===== src/rtl/counter_bus_master.sv =====
// rtl/counter_bus_master.sv - host-side sequencer for a loadable counter on a shared bidirectional bus
//
// Accepts one command at a time (LOAD, READ, LOAD_VERIFY, RUN) and turns it
// into a timed sequence on the counter's en/load/oe pins and the shared data bus.
// It returns one response pulse per command. A dead cycle always separates
// host drive from counter drive.
//
// Ports:
//   clk, rst             clock, synchronous active-high reset
//   cmd_valid/cmd_ready  command handshake; ready only in IDLE
//   cmd_op, cmd_data     opcode and load value / run length
//   rsp_valid            one-cycle response pulse
//   rsp_data, rsp_err    response value and verify-mismatch flag
//   cnt_en, cnt_load     counter count enable and load strobe
//   cnt_oe               counter drives the bus
//   bus_out, bus_oe      host drive value and per-bit drive enable
//   bus_in               bus value as seen by this block
module counter_bus_master #(
  parameter int DATA_W = 8,
  parameter int SETTLE = 1
) (
  input  logic              clk,
  input  logic              rst,
  input  logic              cmd_valid,
  output logic              cmd_ready,
  input  logic [1:0]        cmd_op,
  input  logic [DATA_W-1:0] cmd_data,
  output logic              rsp_valid,
  output logic [DATA_W-1:0] rsp_data,
  output logic              rsp_err,
  output logic              cnt_en,
  output logic              cnt_load,
  output logic              cnt_oe,
  output logic [DATA_W-1:0] bus_out,
  output logic [DATA_W-1:0] bus_oe,
  input  logic [DATA_W-1:0] bus_in
);

  typedef enum logic [2:0] {
    S_IDLE, S_DRIVE, S_LOAD, S_TURN1, S_READ, S_TURN2, S_RUN, S_DONE
  } state_t;

  localparam logic [1:0] OP_LOAD = 2'd0;
  localparam logic [1:0] OP_READ = 2'd1;
  localparam logic [1:0] OP_LV   = 2'd2;
  localparam logic [1:0] OP_RUN  = 2'd3;

  // Read window lasts SETTLE+1 cycles; counter runs 0..SETTLE.
  localparam int RD_W = $clog2(SETTLE + 2);
  localparam logic [RD_W-1:0] RD_LAST = RD_W'(SETTLE);

  state_t            state, state_nx;
  logic [1:0]        op_q;
  logic [DATA_W-1:0] data_q;
  logic [DATA_W-1:0] sample_q;
  logic [DATA_W-1:0] run_q;
  logic [RD_W-1:0]   rd_q;
  logic              accept;
  logic              host_drive;

  assign cmd_ready = (state == S_IDLE);
  assign accept    = cmd_valid & cmd_ready;

  always_comb begin
    state_nx   = state;
    host_drive = 1'b0;
    cnt_en     = 1'b0;
    cnt_load   = 1'b0;
    cnt_oe     = 1'b0;
    rsp_valid  = 1'b0;
    case (state)
      S_IDLE: begin
        if (accept) begin
          case (cmd_op)
            OP_LOAD, OP_LV: state_nx = S_DRIVE;
            OP_READ:        state_nx = S_READ;
            default:        state_nx = (cmd_data == '0) ? S_DONE : S_RUN;
          endcase
        end
      end
      S_DRIVE: begin
        host_drive = 1'b1;
        state_nx   = S_LOAD;
      end
      S_LOAD: begin
        host_drive = 1'b1;
        cnt_load   = 1'b1;
        state_nx   = S_TURN1;
      end
      S_TURN1: state_nx = (op_q == OP_LV) ? S_READ : S_DONE;
      S_READ: begin
        cnt_oe = 1'b1;
        if (rd_q == RD_LAST) state_nx = S_TURN2;
      end
      S_TURN2: state_nx = S_DONE;
      S_RUN: begin
        cnt_en = 1'b1;
        if (run_q == DATA_W'(1)) state_nx = S_DONE;
      end
      S_DONE: begin
        rsp_valid = 1'b1;
        state_nx  = S_IDLE;
      end
      default: state_nx = S_IDLE;
    endcase
  end

  assign bus_oe = {DATA_W{host_drive}};

  always_ff @(posedge clk) begin
    if (rst) begin
      state    <= S_IDLE;
      op_q     <= OP_LOAD;
      data_q   <= '0;
      sample_q <= '0;
      run_q    <= '0;
      rd_q     <= '0;
      bus_out  <= '0;
      rsp_data <= '0;
      rsp_err  <= 1'b0;
    end else begin
      state <= state_nx;

      if (accept) begin
        op_q   <= cmd_op;
        data_q <= cmd_data;
        run_q  <= cmd_data;
        // bus_out only follows load-type commands so it keeps the last load value.
        if (cmd_op == OP_LOAD || cmd_op == OP_LV) bus_out <= cmd_data;
      end

      if (state == S_RUN) run_q <= run_q - DATA_W'(1);

      if (state == S_READ) begin
        rd_q <= rd_q + RD_W'(1);
        if (rd_q == RD_LAST) sample_q <= bus_in;
      end else begin
        rd_q <= '0;
      end

      // Response registers change only on the edge into DONE and hold afterwards.
      if (state_nx == S_DONE && state != S_DONE) begin
        if (state == S_IDLE) begin
          // RUN with N=0 goes straight from IDLE; op_q is not yet valid here.
          rsp_data <= cmd_data;
          rsp_err  <= 1'b0;
        end else begin
          rsp_data <= (op_q == OP_READ || op_q == OP_LV) ? sample_q : data_q;
          rsp_err  <= (op_q == OP_LV) && (sample_q != data_q);
        end
      end
    end
  end

endmodule


===== config.mk =====
export PLATFORM = asap7
export DESIGN_NAME = counter_bus_master
export DESIGN_NICKNAME = d
export VERILOG_FILES = /design/src/rtl/counter_bus_master.sv
export SDC_FILE = /design/constraint.sdc
export NUM_CORES = 1
export LEC_CHECK = 0
export BUFFER_PORTS_ARGS = -buffer_cell BUFx2_ASAP7_75t_R
export CAP_MARGIN = 20
export CORE_MARGIN = 2
export CORE_UTILIZATION = 57
export CORNER = BC
export CTS_CLUSTER_DIAMETER = 25
export DETAILED_ROUTE_END_ITERATION = 7
export PLACE_DENSITY_LB_ADDON = 0.08
export SYNTH_ARGS = -nofsm -noshare
export SYNTH_HDL_FRONTEND = slang
export SYNTH_SLANG_ARGS = --single-unit

===== constraint.sdc =====
# times in ps, capacitances in fF
create_clock -name clk -period 240 [get_ports clk]
set_input_delay 0 -clock clk [delete_from_list [all_inputs] [get_ports clk]]
set_output_delay 0 -clock clk [all_outputs]
set_load 5 [all_outputs]

Word-level counts from Yosys, hierarchy flattened
Cells that the tools add are included.
{"block": "word_totals", "in_bits": 21, "ff_bits": 48, "wordCells": 59}
{"block": "classes", "reduce_logical": 13, "muxes": 17, "bitwise": 2, "eq_ne": 16, "add_sub_neg": 2}
{"op": "8-bit two-way mux", "count": 4}
{"op": "3-bit one-hot mux with 8 select lines", "count": 1}
{"op": "3-bit equality test (second input constant)", "count": 5}
{"op": "3-bit two-way mux", "count": 3}
{"op": "8-bit by 1-bit equality test with 1-bit output (second input constant)", "count": 1}
{"op": "8-bit zero test", "count": 1}
{"op": "8-bit inequality test", "count": 1}
{"op": "8-bit by 1-bit subtractor with 8-bit output (second input constant)", "count": 1}
{"op": "1-bit two-way mux", "count": 7}
{"op": "2-bit by 1-bit equality test with 1-bit output (second input constant)", "count": 3}
{"op": "3-bit by 2-bit equality test with 1-bit output (second input constant)", "count": 2}
{"op": "3-bit one-hot mux with 2 select lines", "count": 1}
{"op": "2-bit OR reduction", "count": 3}
{"op": "2-bit equality test (second input constant)", "count": 2}
{"op": "2-bit AND reduction", "count": 2}
{"op": "3-bit by 1-bit equality test with 1-bit output (second input constant)", "count": 1}
{"op": "3-bit zero test", "count": 1}
{"op": "3-bit inequality test (second input constant)", "count": 1}
{"op": "2-bit by 1-bit adder with 2-bit output (second input constant)", "count": 1}
{"op": "1-bit logical AND", "count": 2}
{"op": "2-bit zero test", "count": 1}
{"op": "1-bit logical OR", "count": 2}
{"op": "2-bit two-way mux", "count": 1}
{"op": "2-bit nonzero test", "count": 1}
{"op": "2 further kinds", "count": 2}

Longest topological paths before layout
Gate-level depths: netlist of the first run.
{"block": "logic_depth", "ltp_word": 7, "ltp_mapped": 7, "depth_no_buf": 6}

Least setup slack after synthesis of the first run
OpenSTA, ideal clock, no wires.
{"block": "synth_path", "path_kind": "register -> register", "startpoint": "register state[1]", "endpoint": "register state[0]", "stages_incl_launch_ff": 7, "period_less_slack_ps": 203.3, "n_path_buf": 1, "path_slack_ps": 36.7, "setup_ps": 15.1, "required_ps": 224.9, "t_arrival_ps": 188.1, "cell_sequence": "DFFHQNx1 > BUFx6f > AND4x2 > AND3x1 > AOI221x1 > NAND2x1 > AND2x2"}
{"block": "synth_between", "elab_chain_cells": 4, "word_cells_on_any_way": 11, "cone_classes": "eq/ne (7); mux (2); bitwise (1); reduce/logical (1)"}
{"item": "from (decl)", "line_no": "52", "rtl": "state_t state, state_nx;"}
{"item": "from (signal assigned)", "line_no": "122", "rtl": "state <= state_nx;"}
{"item": "3-bit zero test", "line_no": "61, 71"}
{"item": "1-bit AND", "line_no": "62", "rtl": "assign accept = cmd_valid & cmd_ready;"}
{"item": "3-bit two-way mux", "line_no": "73", "rtl": "if (accept) begin"}
{"item": "3-bit one-hot mux with 8 select lines *", "line_no": "71", "rtl": "case (state)"}
Mark *: on every way between the ends. The rest lies on a longest branch, timed or not.
A chain may end at the register's enable or synchronous reset.

Final worst setup path of the first run
{"block": "layout_path", "startpoint": "register state[0]", "endpoint": "register rsp_data[4]"}
{"block": "layout_between", "elab_chain_cells": 6, "word_cells_on_any_way": 17, "cone_classes": "eq/ne (9); mux (5); bitwise (1); reduce/logical (2)"}
{"item": "3-bit zero test", "line_no": "61, 71, 143"}
{"item": "1-bit AND", "line_no": "62"}
{"item": "3-bit two-way mux", "line_no": "73"}
{"item": "3-bit one-hot mux with 8 select lines", "line_no": "71"}
{"item": "3-bit equality test", "line_no": "142", "rtl": "if (state_nx == S_DONE && state != S_DONE) begin"}
{"item": "1-bit logical AND", "line_no": "142"}
{"item": "to (signal assigned)", "line_no": "145", "rtl": "rsp_data <= cmd_data;"}
{"item": "to (signal assigned)", "line_no": "148", "rtl": "rsp_data <= (op_q == OP_READ || op_q == OP_LV) ? sample_q : data_q;"}
{"item": "to (decl)", "line_no": "29", "rtl": "output logic [DATA_W-1:0] rsp_data,"}
Several ways; a longest one is shown, not always the timed one.

==> flow_summary.json, run 1 <==
{
  "grt_pass1_wl_um": 1319,
  "clkTransAtPathRegs_ps": 35,
  "synthCells": 291,
  "design.die.area_sq_um": 147.4,
  "syn_area_sq_um": 37.79,
  "grt_max_degree": 34,
  "finalCritPeriodShare_pct": 88.00,
  "netlist_top_cells_area": "DFFHQNx1 37%, OA211x2 10%, NAND2x1 6.7%",
  "die_w_um": 12.14,
  "dp_slack_ps": 29.64,
  "drt-m2-wl_um": 316,
  "vias": 2994,
  "drc": 0,
  "fill_cells": 348,
  "post_cts_resized": 0,
  "wl_m4_um": 94,
  "die_h_um": 12.14,
  "synth.top_cell.area_share_pct": 37.04,
  "final_layout_size_suffix_gt1_share_pct": 51.05,
  "rows": 29,
  "ant_nets": 0,
  "path_buf_inv": 0,
  "first_pass_iters": 4,
  "nets": 400,
  "ys_ff_latch": 48,
  "power_switching_share_pct": 37.46,
  "required_ps": 270,
  "path_delay_family": "compound AO/OA/AOI/OAI gates",
  "critPathMaxFanout": 9,
  "drtIter0Drc": 108,
  "min_path_type": "input port to flop",
  "clock_latency_ps": 43,
  "tightest_slew_ps": 148.7,
  "fin_ws_ps": 28.80,
  "leakage_nw": 28.49,
  "grt_overflow": 0,
  "worstPathArrival_ps": 241,
  "p_sw_uw": 364.3,
  "wire_per_inst_um": 1.884,
  "cts_sinks": 48,
  "startpoint_type": "flop",
  "cp_slowest_cell": "DFFHQNx1",
  "vdd_drop_max_v": 0.005734,
  "post-cts-setup-buffers": 0,
  "end_kind": "flop",
  "ys_types": 28,
  "yosysTopAreaCell": "DFFHQNx1",
  "cts-root-buf": "BUFx2",
  "cts_tree": "built",
  "clockPowerShare_pct": 15.7,
  "syn-num-nets": 312,
  "ys_warn_count": 1,
  "power.share.combinational_pct": 44.3,
  "synth_area_per_cell_sq_um": 0.1299,
  "area_growth_pct": 21.91,
  "max_slew_margin_pct": 53.53,
  "p_int_uw": 608.3,
  "finalWirelength_um": 825,
  "yosysSeqAreaShare_pct": 37.04,
  "diodes": 0,
  "h-tree-depth": 2,
  "crit_path_cell_trace": "AND4x2 > AND3x1 > AOI221x1 > AO21x1 > AOI221x1",
  "placement.io_buffers": 50,
  "final-setup-viol-count": 0,
  "wl_m3_um": 385,
  "grt_pass1_vias": 2691,
  "cts.path.max_buffers": 2,
  "track_usage_pct": 6.621,
  "fmax_ghz": 4.735,
  "crit_path_frequent_cell": "AOI221x1",
  "skew_ps": 4.144,
  "seq_power_share_pct": 40.0,
  "power_density_nw_per_um2": 21110,
  "drv_cap": 0,
  "cts_made_buffers": 5,
  "outcome": "finished clean",
  "start_util_pct": 59.99,
  "drv_slew": 0,
  "core-area_sq_um": 63.00,
  "top_layer": "M5",
  "dpl.hpwl_um": 570.6,
  "rsz0062_at_grt": "no",
  "crit_path_max_incr_delay_ps": 59,
  "viasPerCell": 6.836,
  "hold_violations": 0,
  "final_util_pct": 73.13,
  "fin_setup_tns_ps": 0,
  "pin_count": 51,
  "place_congestion": 0.5800,
  "hold_buffers": 47,
  "path_class": "flop to flop",
  "layout_min_cycle_time_ps": 211.2
}
[power by group through the flow]
stage	combinational [mW]	clock, mW	sequential (mW)
floorplan	0.366	0	0.393
global placement	0.413	0	0.400
detailed placement	0.415	0	0.400
CTS	0.432	0.151	0.389
global route	0.449	0.160	0.391
finish	0.431	0.153	0.389
[cells in the final DEF (no fill, tap or decap)]
master,count
AO222x2,1
NOR2x1,11
OR2x2,1
BUFx3,8
OAI21x1,3
OR4x1,5
XNOR2x2,11
AOI21x1,2
DFFHQNx1,48
XOR2x2,2
INVx5,1
BUFx4f,1
AOI211x1,3
AND5x1,1
AND2x2,17
AO32x1,1
BUFx2,103
OA21x2,13
AO221x1,1
AND3x1,9
OR3x1,3
AND4x1,5
AOI221x1,9
INVx1,29
NAND2x1,29
AND4x2,1
OA211x2,34
AOI22x1,2
AO21x1,25
INVx3,1
[per-stage QoR]
| step | std cells | power, mW | hold WS [ps] | cell area (sq um) |
|---|---|---|---|---|
| finish | 438 | 0.9726 | 1.058 | 46.07 |
| global route | 438 | 1.001 | 0.03294 | 46.07 |
| CTS | 437 | 0.9719 | 0.9037 | 46.00 |
| detailed placement | 382 | 0.8151 | 22.55 | 41.92 |
| global placement | 382 | 0.8132 | 22.38 | 41.92 |
| floorplan | 291 | 0.7590 | 2.910 | 37.79 |
[Yosys cell counts (all sizes together)]
| cell | instances |
|---|---|
| AO221 | 1 |
| AOI221 | 9 |
| AO32 | 1 |
| AOI22 | 2 |
| AND3 | 9 |
| AND5 | 1 |
| AND2 | 17 |
| NOR2 | 11 |
| OA211 | 34 |
| AO21 | 25 |
| OAI21 | 3 |
| OR2 | 1 |
| INV | 29 |
| XOR2 | 2 |
| OR4 | 5 |
| OA21 | 13 |
| AND4 | 6 |
| DFFHQN | 48 |
| OR3 | 3 |
| XNOR2 | 11 |
| BUF | 25 |
| NAND2 | 29 |
| AOI211 | 3 |
| AO222 | 1 |
| AOI21 | 2 |
[final timing paths]
path	startpoint	to	slack [ps]	cells past startpoint
setup / recovery	state[0]	rsp_data[4]	29	5
hold reg to reg	rsp_data[7]	rsp_data[7]	45	1
hold / removal	cmd_data[5]	run_q[5]	1	4
setup reg to reg	state[0]	rsp_data[4]	29	5
[state kept, by name, indices dropped and copies added, names as in the netlist]
name	flops
rd_q	2
sample_q	8
run_q	8
data_q	8
rsp_data	8
state	3
bus_out	8
op_q	2
rsp_err	1
[layout make-up]
cell class              instances  area, sq um  share of cell area [%]
multi-input cells             189        20.62                   44.75
flip-flops and latches         48        14.00                   30.38
repair buffers                106        7.844                   17.03
well taps                      58        1.691                   3.671
inverters                      29        1.268                   2.753
clock buffers                   6       0.4811                   1.044
clock inverters                 2       0.1750                  0.3797
[worst register-to-register path: stages, from the launching register on]
cell and delay (ps):
DFFHQNx1 59, AND4x2 35, AND3x1 22, AOI221x1 25
AO21x1 41, AOI221x1 18
[kinds of logic after synthesis]
family                 after synthesis  share of synthesized area [%]
XOR/XNOR                            13                          5.517
AND/OR/NAND/NOR                     82                          19.52
buffers and inverters               54                          8.410
AO/OA/AOI/OAI                       94                          29.51
flip-flops                          48                          37.04
[routing by layer]
| metal | up-vias | GRT usage (%) |
|---|---|---|
| M1 | 1189 | - |
| M2 | 1585 | 15.54 |
| M3 | 190 | 12.69 |
| M4 | 30 | 2.429 |
| M5 | 0 | 1.480 |
| M6 | 0 | 0 |
| M7 | - | 0 |
Power figures use the tool's default switching activity.
==> run 2: changes to the inputs <==
--- a/config.mk
+++ b/config.mk
@@ -5,7 +5,7 @@
 export SDC_FILE = /design/constraint.sdc
 export NUM_CORES = 1
 export LEC_CHECK = 0
-export BUFFER_PORTS_ARGS = -buffer_cell BUFx2_ASAP7_75t_R
+export BUFFER_PORTS_ARGS = -buffer_cell BUFx3_ASAP7_75t_R
 export CAP_MARGIN = 20
 export CORE_MARGIN = 2
 export CORE_UTILIZATION = 57
==> flow_summary.json, run 2 (synthesis gave the netlist of run 1 again) <==
{
  "clkTransAtPathRegs_ps": 36,
  "vdd_drop_max_v": 0.005177,
  "post_dp_cell_area_sq_um": 42.65,
  "crit_path_cell_trace": "BUFx3 > AND3x1 > NAND2x1 > BUFx3 > NOR2x1 > BUFx2 > AOI211x1 > BUFx2",
  "critPathMaxFanout": 16,
  "h-tree-depth": 2,
  "skew_ps": 5.920,
  "dpl.hpwl_um": 598.9,
  "cts_made_buffers": 5,
  "outcome": "finished clean",
  "startpoint_type": "flop",
  "cp_slowest_cell": "DFFHQNx1",
  "path_buf_inv": 4,
  "rsz0062_at_grt": "no",
  "track_usage_pct": 7.104,
  "cp-startpoint": "state[1]",
  "die_h_um": 12.14,
  "crit_path_max_incr_delay_ps": 50,
  "cts_sinks": 48,
  "clock_latency_ps": 45,
  "fin_setup_tns_ps": 0,
  "drtIter0Drc": 184,
  "grt_max_degree": 26,
  "path_delay_family": "buffers and inverters",
  "core-area_sq_um": 63.00,
  "cts-root-buf": "BUFx2",
  "area_growth_pct": 25.43,
  "drv_slew": 0,
  "ant_nets": 0,
  "diodes": 0,
  "pin_count": 51,
  "max_slew_margin_pct": 80.66,
  "grt_overflow": 0,
  "final-setup-viol-count": 0,
  "viasPerCell": 6.833,
  "grt_pass1_wl_um": 1391,
  "fmax_ghz": 4.615,
  "hold_violations": 0,
  "clockPowerShare_pct": 17.4,
  "p_sw_uw": 373.6,
  "layout_min_cycle_time_ps": 216.7,
  "end_kind": "flop",
  "drc": 0,
  "drv_cap": 0,
  "place_congestion": 0.5780,
  "finalCritPeriodShare_pct": 90.28,
  "hold_path_depth": 4,
  "finalPower_mw": 1.019,
  "p_int_uw": 645.7,
  "r2r_cells": 8,
  "min_path_type": "input port to flop",
  "power.share.combinational_pct": 44.6,
  "required_ps": 275,
  "worstPathArrival_ps": 252,
  "die_w_um": 12.14,
  "final_common_cell": "BUFx2",
  "path_class": "flop to flop",
  "tightest_slew_ps": 61.90,
  "design.die.area_sq_um": 147.4,
  "path_depth": 8,
  "final_cell_mix": "59 x BUFx2, 58 x BUFx3, 48 x DFFHQNx1",
  "vias": 3034,
  "post-cts-setup-buffers": 0,
  "hp-start": "cmd_op[1]",
  "seq_power_share_pct": 38.0,
  "grt_pass1_vias": 2753,
  "cts_tree": "built",
  "placement.io_buffers": 50,
  "first_pass_iters": 2,
  "rows": 29,
  "wire_per_inst_um": 1.975,
  "hold-worst-slack_ps": 0.2213,
  "fin_area_sq_um": 47.40,
  "nets": 406,
  "power_switching_share_pct": 36.65,
  "start_util_pct": 59.99,
  "post_cts_resized": 0,
  "reg2reg_from": "state[1]",
  "leakage_nw": 30.28,
  "power_density_nw_per_um2": 21500,
  "cts.path.max_buffers": 2,
  "finalWirelength_um": 877,
  "final_layout_size_suffix_gt1_share_pct": 51.81,
  "hold_buffers": 53
}
==> run 2: cell count changes in the layout (fill, tap and decap cells not counted), sizes merged <==
| cell | change |
|---|---|
| BUF | +6 |
==> run 2: worst min-delay path, delay by kind of cell <==
kind | cells | cell delay [ps]
AO/OA/AOI/OAI | 1 | 21
buffers and inverters | 3 | 36
==> run 2: final timing paths <==
check                              endpoint  slack, ps
worst max-delay path              data_q[6]         23
worst min-delay path                op_q[1]        0.2
worst max register to register    data_q[6]         23
worst min register to register  rsp_data[5]         45
==> run 2: power by group through the flow <==
stage                     logic (mW)  registers (mW)  clock network [mW]
after floorplan                0.366           0.393                   0
after global placement         0.431           0.398                   0
after detailed placement       0.434           0.399                   0
after CTS                      0.454           0.387               0.177
after global routing           0.473           0.390               0.186
final                          0.454           0.388               0.177
==> run 2: area by class of cell <==
class | instances | area, sq um
fill | 346 | 15.60
inverter | 29 | 1.268
clock inverter | 2 | 0.2187
timing repair buffer | 112 | 9.010
clock buffer | 6 | 0.5978
tap | 58 | 1.691
sequential | 48 | 14.00
multi-input combinational | 189 | 20.62
==> run 2: per-stage QoR <==
stage               worst slack (ps)  utilization [%]  instances
floorplan                      36.75                -        291
global placement               42.63            67.69        382
detailed placement             39.42            67.69        382
CTS                            28.74            75.12        443
global route                   18.78            75.24        444
finish                         23.33            75.24        444
==> run 2: layer usage <==
layer	global-route usage (%)	wire, um	vias to the layer above
M1	-	-	1201
M2	16.43	335	1596
M3	13.71	411	205
M4	2.563	100	32
M5	1.781	29	0
M6	0	0	0
M7	0	0	-
==> run 3: changes to the inputs <==
==> constraint.sdc (replaced) <==
# times in ps, capacitances in fF
create_clock -name clk -period 200 [get_ports clk]
set_input_delay 0 -clock clk [delete_from_list [all_inputs] [get_ports clk]]
set_output_delay 0 -clock clk [all_outputs]
set_load 5 [all_outputs]
==> flow_summary.json, run 3 (synthesis gave the netlist of run 1 again) <==
{
  "clock_latency_ps": 42,
  "final_layout_size_suffix_gt1_share_pct": 52.44,
  "outcome": "finished clean",
  "finalCritPeriodShare_pct": 98.16,
  "max_slew_margin_pct": 82.07,
  "drtIter0Drc": 72,
  "path_class": "flop to flop",
  "grt_pass1_vias": 2728,
  "die_h_um": 12.14,
  "critPathMaxFanout": 13,
  "startpoint_type": "flop",
  "drv_slew": 0,
  "vias": 3060,
  "grt_max_degree": 26,
  "wire_per_inst_um": 1.931,
  "pin_count": 51,
  "nets": 410,
  "design.die.area_sq_um": 147.4,
  "grt_pass1_wl_um": 1364,
  "finalPower_mw": 1.184,
  "viasPerCell": 6.846,
  "p_int_uw": 747.3,
  "finalWirelength_um": 863,
  "final_cell_mix": "59 x BUFx3, 57 x BUFx2, 48 x DFFHQNx1",
  "leakage_nw": 31.01,
  "h-tree-depth": 2,
  "min_path_type": "input port to flop",
  "final-setup-viol-count": 0,
  "layout_min_cycle_time_ps": 196.3,
  "final_common_cell": "BUFx3",
  "tightest_slew_ps": 57.38,
  "power_density_nw_per_um2": 24790,
  "fmax_ghz": 5.093,
  "grt_overflow": 0,
  "first_pass_iters": 3,
  "drc": 0,
  "vdd_drop_max_v": 0.006386,
  "skew_ps": 3.822,
  "area_growth_pct": 26.43,
  "drv_cap": 0,
  "power_switching_share_pct": 36.89,
  "placement.io_buffers": 50,
  "cts.path.max_buffers": 2,
  "ant_nets": 0,
  "p_sw_uw": 436.9,
  "post_dp_cell_area_sq_um": 43.23,
  "worstPathArrival_ps": 228,
  "power.share.combinational_pct": 47.7,
  "cts_tree": "built",
  "fill_cells": 336,
  "rows": 29,
  "track_usage_pct": 6.892,
  "start_util_pct": 59.99,
  "place_congestion": 0.5697,
  "seq_power_share_pct": 38.9,
  "clockPowerShare_pct": 13.4,
  "die_w_um": 12.14,
  "clkTransAtPathRegs_ps": 31,
  "hold-worst-slack_ps": 1.790,
  "diodes": 0,
  "required_ps": 232,
  "cts_sinks": 48,
  "hold_violations": 0,
  "core-area_sq_um": 63.00,
  "fin_area_sq_um": 47.78,
  "end_kind": "flop",
  "cts-root-buf": "BUFx2",
  "cts_made_buffers": 5,
  "dpl.hpwl_um": 592.7
}
run 3: routing by layer:
metal | wire length (um) | vias to the layer above | GRT usage [%]
M7 | 0 | - | 0
M6 | 0 | 0 | 0
M5 | 26 | 0 | 1.781
M4 | 89 | 28 | 2.349
M3 | 408 | 183 | 13.63
M2 | 338 | 1639 | 15.64
M1 | - | 1210 | -
run 3: cell type report:
class	instances	area (sq um)	share of cell area (%)
inverters	29	1.268	2.655
clock inverters	2	0.1458	0.3052
multi-input cells	190	20.78	43.48
flip-flops and latches	48	14.00	29.30
well taps	58	1.691	3.540
repair buffers	115	9.535	19.96
clock buffers	5	0.3645	0.7629
run 3: critical path, stage by stage (launching register included):
cell	delay, ps
DFFHQNx1	45
BUFx6f	20
NOR2x1	16
AND3x1	23
AOI221x1	30
AO21x2	36
AOI221x1	14
run 3: power groups by stage:
stage | Combinational [mW] | Sequential, mW | Clock [mW]
2_1_floorplan | 0.441 | 0.471 | 0
3_3_place_gp | 0.531 | 0.475 | 0
3_5_place_dp | 0.533 | 0.475 | 0
4_1_cts | 0.556 | 0.461 | 0.161
5_1_grt | 0.585 | 0.463 | 0.170
6_report | 0.565 | 0.461 | 0.159
run 3: final timing paths:
path | startpoint | to | slack [ps] | cells past startpoint
max | state[2] | rsp_data[7] | 4 | 6
min | cmd_data[5] | run_q[5] | 2 | 4
max reg2reg | state[2] | rsp_data[7] | 4 | 6
min reg2reg | rsp_data[0] | rsp_data[0] | 45 | 1
run 3: timing repair:
item                                    4_1_cts  5_1_grt
hold buffers                                 51        1
endpoints found under the setup margin        8        8
gates cloned                                  0        1
endpoints found under the hold margin        45        1
gates resized for setup                       1        0
setup buffers                                 0        1
pin swaps                                     0        2
run 3: through the flow:
| step | TNS (ps) | util, % | cells | worst slack, ps |
|---|---|---|---|---|
| 5_1_grt | -0.6520 | 75.84 | 447 | -0.3629 |
| 3_5_place_dp | -1.553 | 68.62 | 386 | -1.553 |
| 2_1_floorplan | -7.286 | - | 291 | -1.108 |
| 4_1_cts | 0 | 75.35 | 444 | 4.892 |
| 6_report | 0 | 75.84 | 447 | 3.671 |
| 3_3_place_gp | 0 | 68.62 | 386 | 1.284 |
